File: config.mk
export PLATFORM = ihp-sg13g2
export DESIGN_NAME = dmem_responder
export DESIGN_NICKNAME = d
export VERILOG_FILES = /design/src/rtl/dmem_responder.sv
export SDC_FILE = /design/constraint.sdc
export NUM_CORES = 1
export LEC_CHECK = 0
export BUFFER_PORTS_ARGS = -buffer_cell sg13g2_buf_2
export CAP_MARGIN = 30
export CORE_UTILIZATION = 40
export DETAILED_ROUTE_END_ITERATION = 7
export PLACE_DENSITY = 0.67
export SLEW_MARGIN = 20
export SYNTH_ARGS = -nofsm -noshare
export SYNTH_HDL_FRONTEND = slang
export SYNTH_SLANG_ARGS = --single-unit
File: constraint.sdc
create_clock -name CLK -period 2.5 [get_ports CLK]
set_clock_uncertainty 0.05 [all_clocks]
set_input_delay 0.25 -clock CLK [delete_from_list [all_inputs] [get_ports CLK]]
set_output_delay 0.25 -clock CLK [all_outputs]
set_load 0.01 [all_outputs]
File: src/rtl/dmem_responder.sv
// Data-side memory responder: runs one load/store/LL/SC per pipeline request as a
// single word transaction on the dREN/dWEN/dwait bus and maintains the LL/SC link.
module dmem_responder #(
   parameter int ADDR_W = 32,
   parameter int DATA_W = 32,
   parameter int WOFF   = 2
) (
   input  logic              CLK,
   input  logic              RST,
   input  logic              dmemREN,
   input  logic              dmemWEN,
   input  logic              datomic,
   input  logic [ADDR_W-1:0] dmemaddr,
   input  logic [DATA_W-1:0] dmemstore,
   output logic              dhit,
   output logic [DATA_W-1:0] dmemload,
   output logic              dREN,
   output logic              dWEN,
   output logic [ADDR_W-1:0] daddr,
   output logic [DATA_W-1:0] dstore,
   input  logic [DATA_W-1:0] dload,
   input  logic              dwait,
   input  logic              snoop_valid,
   input  logic [ADDR_W-1:0] snoop_addr
);

   typedef enum logic [1:0] {IDLE, BUS, RESP} state_t;

   state_t                 state, state_nxt;
   logic                   op_wr, op_atomic;
   logic [ADDR_W-1:0]      addr_q;
   logic [DATA_W-1:0]      store_q;
   logic                   link_valid;
   logic [ADDR_W-WOFF-1:0] link_addr;
   logic [ADDR_W-1:0]      link_byte;
   logic                   snoop_hit, link_match, accept, sc_fail, bus_done;

   // Word-granular compare; xor-then-shift keeps the byte-offset bits out of the match.
   function automatic logic word_eq(input logic [ADDR_W-1:0] a, input logic [ADDR_W-1:0] b);
      return ((a ^ b) >> WOFF) == '0;
   endfunction

   assign link_byte  = {link_addr, {WOFF{1'b0}}};
   assign snoop_hit  = snoop_valid && link_valid && word_eq(snoop_addr, link_byte);
   // A snoop landing in the same cycle as the SC check is ordered first, so it kills the SC.
   assign link_match = link_valid && word_eq(dmemaddr, link_byte) && !snoop_hit;
   assign bus_done   = (state == BUS) && !dwait;

   always_ff @(posedge CLK) begin
      if (RST) state <= IDLE;
      else     state <= state_nxt;
   end

   always_comb begin
      state_nxt = state;
      accept    = 1'b0;
      sc_fail   = 1'b0;
      case (state)
         IDLE: begin
            if (dmemREN || dmemWEN) begin
               accept = 1'b1;
               if (!dmemREN && datomic && !link_match) begin
                  sc_fail   = 1'b1;
                  state_nxt = RESP;
               end else begin
                  state_nxt = BUS;
               end
            end
         end
         BUS:     if (!dwait) state_nxt = RESP;
         RESP:    state_nxt = IDLE;
         default: state_nxt = IDLE;
      endcase
   end

   always_ff @(posedge CLK) begin
      if (RST) begin
         op_wr      <= 1'b0;
         op_atomic  <= 1'b0;
         addr_q     <= '0;
         store_q    <= '0;
         dmemload   <= '0;
         link_valid <= 1'b0;
         link_addr  <= '0;
      end else begin
         if (accept) begin
            op_wr     <= !dmemREN;
            op_atomic <= datomic;
            addr_q    <= dmemaddr;
            store_q   <= dmemstore;
         end
         if (sc_fail) dmemload <= '0;
         if (bus_done) begin
            if (!op_wr)        dmemload <= dload;
            else if (op_atomic) dmemload <= DATA_W'(1);
         end
         if (snoop_hit || sc_fail) link_valid <= 1'b0;
         if (bus_done && op_wr && (op_atomic || word_eq(addr_q, link_byte)))
            link_valid <= 1'b0;
         // LL completion wins over a same-cycle snoop: the snoop is ordered before it.
         if (bus_done && !op_wr && op_atomic) begin
            link_valid <= 1'b1;
            link_addr  <= addr_q[ADDR_W-1:WOFF];
         end
      end
   end

   assign dhit   = (state == RESP);
   assign dREN   = (state == BUS) && !op_wr;
   assign dWEN   = (state == BUS) && op_wr;
   assign daddr  = addr_q;
   assign dstore = store_q;

endmodule

==> results of run 1 <==
==> sequential cells by signal, summed over array words and instances (netlist names) <==
register,cells
daddr,32
op_wr,1
state,2
op_atomic,1
dmemload,32
dstore,32
link_valid,1
link_addr,30
==> cell type report <==
class / count / area, um2
multi-input cells: 508 / 4890
clock buffers: 49 / 1500
inverters: 34 / 185
repair buffers: 333 / 3260
tie cells: 131 / 951
clock inverters: 3 / 16.3
flip-flops and latches: 131 / 6420
fillers: 1615 / 12000
==> per-layer routing <==
metal   routed length (um)  part of all wire (%)
Metal2               15900                    52
Metal4                 887                   2.9
Metal3               13700                    45
Metal5                   0                     0
==> critical path, delay by kind of cell <==
family / cells / cell delay, ns
compound gates: 1 / 0.12
xor+xnor: 1 / 0.09
buf+inv: 3 / 0.67
simple gates: 4 / 0.96
==> logic make-up after synthesis <==
| kind of cell | Yosys count | synth area share, % |
|---|---|---|
| AO/OA/AOI/OAI | 166 | 13.2 |
| XOR/XNOR | 90 | 11.0 |
| buffers and inverters | 80 | 4.98 |
| flip-flops | 131 | 53.9 |
| other | 1 | 0.0609 |
| AND/OR/NAND/NOR | 252 | 16.9 |
==> worst min path at each step <==
stage	startpoint	endpoint	slack, ns
after floorplan	op_atomic	op_atomic	0.24
after global placement	dstore[27]	dstore[27]	0.24
after detailed placement	dstore[21]	dstore[21]	0.24
after CTS	dmemaddr[29]	daddr[29]	0.00005
after global routing	dmemaddr[9]	daddr[9]	0.0004
final	dmemstore[17]	dstore[17]	0.02
==> power by group <==
group / internal (mW) / total [mW] / switching, mW
clock: 1.90 / 2.68 / 0.781
sequential: 2.98 / 3.04 / 0.0564
combinational: 0.248 / 0.540 / 0.292
==> through the flow <==
stage	hold WS [ns]	instance area (um2)
6_report	0.0197	17200
5_1_grt	0.000399	17200
4_1_cts	0.0000519	17100
3_5_place_dp	0.240	15000
3_3_place_gp	0.236	15000
2_1_floorplan	0.235	12900
==> cells in the final DEF (no fill, tap or decap) <==
cell type	netlist	routed
buf_2	10	236
nand2_1	192	192
dfrbpq_1	131	131
tiehi	1	131
a21oi_1	100	100
buf_1	32	51
xnor2_1	50	50
dlygate4sd3_1	0	46
xor2_1	40	40
inv_1	34	37
buf_8	3	33
o21ai_1	32	32
a22oi_1	31	31
nand4_1	16	16
buf_16	0	16
nor4_1	14	14
nor2_1	6	6
nor2b_1	5	5
nand2b_1	5	5
nand3b_1	3	3
and2_1	2	2
nor3_1	2	2
or2_1	2	2
a221oi_1	2	2
nand3_1	1	1
nor2_2	1	1
nand2b_2	1	1
nor3_2	1	1
or3_1	1	1
a21o_1	1	1
==> impl_metrics.json, run 1 <==
{
  "status": "complete, but fails checks",
  "violations": "fanout limit",
  "drt_first_iter_violations": 210,
  "yosys-top-cells-count": "nand2_1, dfrbpq_1, a21oi_1, xnor2_1, xor2_1",
  "crit_end": "dmemload[4]",
  "setup_tns_ns": 0,
  "vias_per_cell": 5.19,
  "worstReg2RegStart": "link_addr[20]",
  "worstHoldPathCells": 3,
  "min_path_type": "in -> reg",
  "cts_root_buf": "buf_8",
  "setup_ws_ns": 0.576,
  "power_mw": 6.26,
  "ir_worst_vdd_mv": 6.37,
  "fmax_mhz": 520,
  "cts-buffers-inserted": 49,
  "ys.warnings.count": 1,
  "top_usage_layer": "Metal2",
  "cts_resized": 0,
  "gr-usage-metal3_pct": 15.0,
  "crit_path_max_fanout": 8,
  "seq_area_frac_synth_pct": 53.9,
  "dp_cells": 1091,
  "slowest_delay_ns": 0.36,
  "avgSynthCellArea_um2": 16.5,
  "globalRoute.totalOverflow": 0,
  "crit_chain": "dlygate4sd3_1 > buf_2 > xor2_1 > nor4_1 > nand4_1 > nor2_2 > nand3b_1 > buf_1 > o21ai_1",
  "gp_congestion": 0.559,
  "drtAntennaViolNets": 0,
  "tritoncts": "built",
  "drc_errors": 0,
  "grt_antenna_before_repair": 0,
  "synth_cells": 720,
  "yosys-top-cells-area": "dfrbpq_1, nand2_1, a21oi_1",
  "fin_crit_ns": 1.92,
  "fin_crit_sh_pct": 77.0,
  "diodes": 0,
  "hpwl_um": 23700,
  "synth_cell_types": 29,
  "power_leakage_nw": 858,
  "final_util_pct": 58.9,
  "grt_pass1_wl_um": 45200,
  "critical_path_required_ns": 2.68,
  "die_y_um": 208,
  "drive_above_1_share_pct": 24.2,
  "clockBufferDepth": 3,
  "place_ws_ns": 0.513,
  "postCtsSetupRepairBufs": 0,
  "num_vias": 6175,
  "finalHoldViolations": 0,
  "layout.cells.non_filler": 1189,
  "grt_pass1_vias": 6474,
  "timing.rr.end": "dmemload[4]",
  "gr-usage-metal4_pct": 0.103,
  "grt_util_metal2_pct": 23.0,
  "ios": 234,
  "wl_per_cell_um": 25.6,
  "yosysMostFrequentCell": "nand2_1",
  "reg2reg_depth": 7,
  "critPathLaunchType": "input port",
  "dieArea_um2": 43100,
  "max_slew.worst_pin.slew_ns": 0.620,
  "cts.sinks": 131,
  "synth.top_cell.area_share_pct": 53.9,
  "slowest_stage": "dlygate4sd3_1",
  "io_buffers": 231,
  "power.density_nw_per_um2": 363,
  "clk_latency_ns": 0.37,
  "grt_max_degree": 17,
  "syn_to_final_growth_pct": 44.6,
  "synth_top_cell_by_area": "dfrbpq_1",
  "cts.clk_slew.worst_paths_ns": 0.03,
  "rows": 45,
  "core_area_um2": 29200,
  "start_util_pct": 40.8,
  "hold_buffers": 40,
  "crit_type": "in -> reg",
  "cp-end-kind": "flop",
  "synth_ff_type": "dfrbpq_1",
  "grt.total_usage_pct": 9.35,
  "setup_violations": 0,
  "ys_ff_latch": 131,
  "wirelength_um": 30500,
  "relSlewSlack_pct": 75.3,
  "taps": 0,
  "cp.arrival_ns": 2.10,
  "drv_fanout": 1,
  "synth_area_um2": 11900,
  "startpoint": "dmemaddr[29]",
  "drt_pass1_iterations": 4,
  "dieWidth_um": 208,
  "slew_viol_final": 0,
  "rsz0062_at_grt": "no",
  "fin_nets": 1323,
  "cts_htree_levels": 5,
  "drv_cap": 0,
  "r2r_slack_ns": 0.64
}
No activity file was read; power rests on OpenSTA's default activity.
==> inputs of run 2 (changes only) <==
==> constraint.sdc (replaced) <==
create_clock -name CLK -period 1.9 [get_ports CLK]
set_clock_uncertainty 0.05 [all_clocks]
set_input_delay 0.19 -clock CLK [delete_from_list [all_inputs] [get_ports CLK]]
set_output_delay 0.19 -clock CLK [all_outputs]
set_load 0.01 [all_outputs]
==> impl_metrics.json, run 2 (synthesis results as in run 1) <==
{
  "ir_worst_vdd_mv": 16.3,
  "cts.clk_slew.worst_paths_ns": 0.02,
  "setup_violations": 0,
  "power_leakage_nw": 836,
  "drtAntennaViolNets": 0,
  "slew_viol_final": 0,
  "dieWidth_um": 208,
  "min_path_type": "in -> reg",
  "io_buffers": 231,
  "wirelength_um": 32300,
  "grt.total_usage_pct": 9.95,
  "dr_wl_metal3_um": 14100,
  "slowest_stage": "dlygate4sd3_1",
  "taps": 0,
  "crit_buf_inv": 4,
  "drv_fanout": 1,
  "fmax_mhz": 592,
  "critical_path_required_ns": 2.08,
  "r2r_slack_ns": 0.23,
  "final_util_pct": 62.1,
  "grt_pass1_vias": 6643,
  "worstReg2RegStart": "link_addr[28]",
  "clockBufferDepth": 3,
  "power_mw": 8.31,
  "critical-path-top-delay-family": "buffers and inverters",
  "core_area_um2": 29200,
  "timing.rr.end": "dmemload[3]",
  "grt_pass1_wl_um": 47900,
  "violations": "fanout limit",
  "drc_errors": 0,
  "grt_max_degree": 17,
  "clk_latency_ns": 0.37,
  "cp.arrival_ns": 1.87,
  "worstHoldPathCells": 4,
  "cts.sinks": 131,
  "tritoncts": "built",
  "fin_nets": 1382,
  "layout.cells.non_filler": 1248,
  "crit_path_max_fanout": 8,
  "finalHoldViolations": 0,
  "vias_per_cell": 5.29,
  "metal4WireLength_um": 1180,
  "wl_per_cell_um": 25.9,
  "start_util_pct": 40.8,
  "num_vias": 6602,
  "wl_metal2_um": 17000,
  "grt_antenna_before_repair": 0,
  "status": "complete, but fails checks",
  "syn_to_final_growth_pct": 52.5,
  "globalRoute.totalOverflow": 0,
  "fillerInstances": 1463,
  "fin_crit_sh_pct": 88.9,
  "max_slew.worst_pin.slew_ns": 0.308,
  "relSlewSlack_pct": 87.7,
  "dieArea_um2": 43100,
  "cts-buffers-inserted": 49,
  "die_y_um": 208,
  "dp_cells": 1097,
  "rsz0062_at_grt": "no",
  "crit_chain": "dlygate4sd3_1 > buf_2 > xor2_1 > nor4_1 > nand4_1 > nor2_2 > nand3b_1 > buf_8 > buf_1 > o21ai_1",
  "cts_resized": 0,
  "hold_end": "dmemload[0]",
  "drt_pass1_iterations": 4,
  "cts_root_buf": "buf_8",
  "reg2reg_depth": 8,
  "min_from": "dload[0]",
  "cts_htree_levels": 5,
  "rows": 45,
  "mostFrequentLayoutCells": "buf_2, nand2_1, dfrbpq_1, tiehi, a21oi_1",
  "fin_crit_ns": 1.69,
  "power.density_nw_per_um2": 457,
  "diodes": 0,
  "setup_tns_ns": 0,
  "drive_above_1_share_pct": 22.9,
  "slowest_delay_ns": 0.38,
  "gp_congestion": 0.558,
  "mostFrequentLayoutCell": "buf_2",
  "hpwl_um": 23800,
  "cp-end-kind": "flop",
  "critPathLaunchType": "input port",
  "crit_type": "in -> reg",
  "drv_cap": 0,
  "ios": 234,
  "drt_first_iter_violations": 302
}
[run 2: cell count changes in the layout (fill, tap and decap cells not counted), sizes merged]
cell / delta
buf: +6
dlygate4sd3: +53
[run 2: cell type report]
type / instances / area, um2 / area share (%)
Clock inverter: 3 / 16.3 / 0.0899
Multi-Input combinational cell: 508 / 4890 / 26.9
Timing Repair Buffer: 392 / 4200 / 23.1
Clock buffer: 49 / 1500 / 8.28
Sequential cell: 131 / 6420 / 35.3
Inverter: 34 / 185 / 1.02
Tie cell: 131 / 951 / 5.23
[run 2: worst max-delay path by stage]
stage	start	endpoint	slack, ns	cells after the start
2_1_floorplan	link_addr[19]	dmemload[10]	0.66	8
3_3_place_gp	dmemaddr[29]	dmemload[16]	0.21	9
3_5_place_dp	dmemaddr[29]	dmemload[30]	0.19	9
4_1_cts	dmemaddr[29]	dmemload[3]	0.19	10
5_1_grt	link_addr[27]	dmemload[3]	0.06	8
6_report	dmemaddr[7]	dmemload[3]	0.21	10
[run 2: routing by layer]
layer / global-route usage, % / up-vias / part of all wire (%)
Metal5: 0 / - / 0.043
Metal4: 0.134 / 6 / 3.6
Metal3: 15.5 / 178 / 44
Metal2: 25.2 / 2986 / 53
Metal1: - / 3432 / -
[run 2: per-stage QoR]
stage | hold slack [ns] | instance area [um2] | setup slack (ns)
final | 0.0805 | 18200 | 0.211
after global routing | 0.0672 | 18200 | 0.0635
after CTS | 0.0517 | 18200 | 0.190
after detailed placement | 0.240 | 15000 | 0.190
after global placement | 0.236 | 15000 | 0.206
after floorplan | 0.235 | 12900 | 0.659
[run 2: worst reg2reg max path: cells and delay by family, from the launching register on]
kind	cells	stage delay, ns
buffers and inverters	2	0.26
AOI/OAI and AO/OA	1	0.12
xor gates and xnor gates	1	0.13
DFF	1	0.23
and+or+nand+nor	4	0.74
[run 2: power breakdown]
part	switching [mW]	total, mW	internal (mW)
registers	0.0752	4.00	3.92
logic	0.403	0.793	0.389
clock network	1.02	3.51	2.50
total	1.50	8.31	6.81
[run 2: timing repair]
action                                  CTS  global route
hold buffers                             99             0
endpoints found under the setup margin    0             0
hold endpoints to repair                 98             0
setup buffers                             0             0
==> inputs of run 3 (changes only) <==
--- a/config.mk
+++ b/config.mk
@@ -7,9 +7,12 @@
 export LEC_CHECK = 0
 export BUFFER_PORTS_ARGS = -buffer_cell sg13g2_buf_2
 export CAP_MARGIN = 30
+export CORE_MARGIN = 18
 export CORE_UTILIZATION = 40
+export CTS_BUF_LIST = sg13g2_buf_2 sg13g2_buf_4 sg13g2_buf_8
 export DETAILED_ROUTE_END_ITERATION = 7
 export PLACE_DENSITY = 0.67
+export SETUP_SLACK_MARGIN = 0.4
 export SLEW_MARGIN = 20
 export SYNTH_ARGS = -nofsm -noshare
 export SYNTH_HDL_FRONTEND = slang
==> impl_metrics.json, run 3 (synthesis results as in run 1) <==
{
  "ir_worst_vdd_mv": 6.49,
  "hpwl_um": 24000,
  "fmax_mhz": 672,
  "setup_tns_ns": 0,
  "drt_pass1_iterations": 4,
  "setup_ws_ns": 0.411,
  "gp_congestion": 0.560,
  "grt_antenna_before_repair": 0,
  "start_util_pct": 40.6,
  "cts.clk_slew.worst_paths_ns": 0.03,
  "crit_path_max_fanout": 4,
  "fin_crit_sh_pct": 78.4,
  "min_path_type": "in -> reg",
  "diodes": 0,
  "ios": 234,
  "cts_htree_levels": 5,
  "drt_first_iter_violations": 173,
  "grt_util_metal2_pct": 23.1,
  "drv_fanout": 1,
  "critPathLaunchType": "flop",
  "power_leakage_nw": 848,
  "status": "complete, but fails checks",
  "cts-buffers-inserted": 49,
  "fin_crit_ns": 1.49,
  "core_area_um2": 29300,
  "drv_cap": 0,
  "dieWidth_um": 209,
  "power.density_nw_per_um2": 432,
  "finalHoldViolations": 0,
  "max_slew.worst_pin.slew_ns": 0.248,
  "grt_max_degree": 17,
  "globalRoute.totalOverflow": 0,
  "rows": 45,
  "mostFrequentLayoutCells": "buf_2, nand2_1, tiehi",
  "io_buffers": 231,
  "cts_root_buf": "buf_8",
  "tritoncts": "built",
  "cp-end-kind": "flop",
  "setup_violations": 0,
  "drc_errors": 0,
  "drive_above_1_share_pct": 27.6,
  "gr-usage-metal3_pct": 15.4,
  "grt.total_usage_pct": 9.44,
  "slew_viol_final": 0,
  "wirelength_um": 31800,
  "clockBufferDepth": 3,
  "vias_per_cell": 5.22,
  "crit_type": "reg -> reg",
  "taps": 0,
  "rsz0062_at_grt": "yes",
  "fin_nets": 1366,
  "grt_pass1_wl_um": 46000,
  "relSlewSlack_pct": 90.1,
  "violations": "fanout limit",
  "grt_pass1_vias": 6590,
  "drtAntennaViolNets": 0,
  "critical_path_required_ns": 2.02,
  "num_vias": 6432,
  "top_usage_layer": "Metal2",
  "place_ws_ns": 0.180,
  "syn_to_final_growth_pct": 46.8,
  "die_y_um": 209,
  "cp.arrival_ns": 1.61,
  "wl_per_cell_um": 25.8,
  "dieArea_um2": 43500,
  "gr-usage-metal4_pct": 0.0818,
  "clk_latency_ns": 0.31,
  "mostFrequentLayoutCell": "buf_2",
  "cts.sinks": 131
}
[run 3: cell type report]
class                      count  area [um2]
clock buffer                  49        1160
clock inverter                 3        16.3
fill                        1592       11800
inverter                      34         185
multi-input combinational    508        5000
sequential                   131        6460
tie                          131         951
timing repair buffer         376        3720
[run 3: routing by layer]
layer / vias to the layer above / wire length, um
Metal5: - / 0
Metal4: 0 / 741
Metal2: 2941 / 16500
Metal1: 3392 / -
Metal3: 99 / 14500
[run 3: critical path, cell delays in order (launching register included)]
cell	delay (ns)
dfrbpq_2	0.20
xor2_1	0.12
nor4_1	0.18
nand4_1	0.14
buf_2	0.12
buf_1	0.07
buf_1	0.07
buf_1	0.06
buf_1	0.06
o21ai_1	0.09
nand4_1	0.10
a21oi_1	0.09
[run 3: worst paths after layout]
path / cells past startpoint / slack (ns) / endpoint / from
min reg2reg: 2 / 0.24 / dstore[8] / dstore[8]
min: 3 / 0.02 / daddr[29] / dmemaddr[29]
max: 11 / 0.41 / link_valid / link_addr[6]
max reg2reg: 11 / 0.41 / link_valid / link_addr[6]
[run 3: what timing repair did]
item                                   CTS  global route
setup buffers                            9            28
hold buffers                            43             4
endpoints found under the hold margin   43             4
resized for setup                       21            32
pin swaps                               13            26
setup endpoints to repair               30            92
[run 3: per-stage QoR]
stage | power (mW) | area, um2 | utilization, % | cells | hold slack (ns)
2_1_floorplan | 4.34 | 12900 | - | 850 | 0.235
3_3_place_gp | 4.67 | 15000 | 51.2 | 1096 | 0.235
3_5_place_dp | 4.68 | 15000 | 51.2 | 1096 | 0.241
4_1_cts | 7.57 | 17100 | 58.2 | 1200 | 0.000744
5_1_grt | 7.80 | 17500 | 59.7 | 1232 | 0.000487
6_report | 7.55 | 17500 | 59.7 | 1232 | 0.0224
[run 3: report_power, final]
part / switching, mW / total (mW) / internal, mW
registers: 0.0746 / 4.00 / 3.93
logic: 0.393 / 0.729 / 0.335
clock network: 0.937 / 2.83 / 1.89
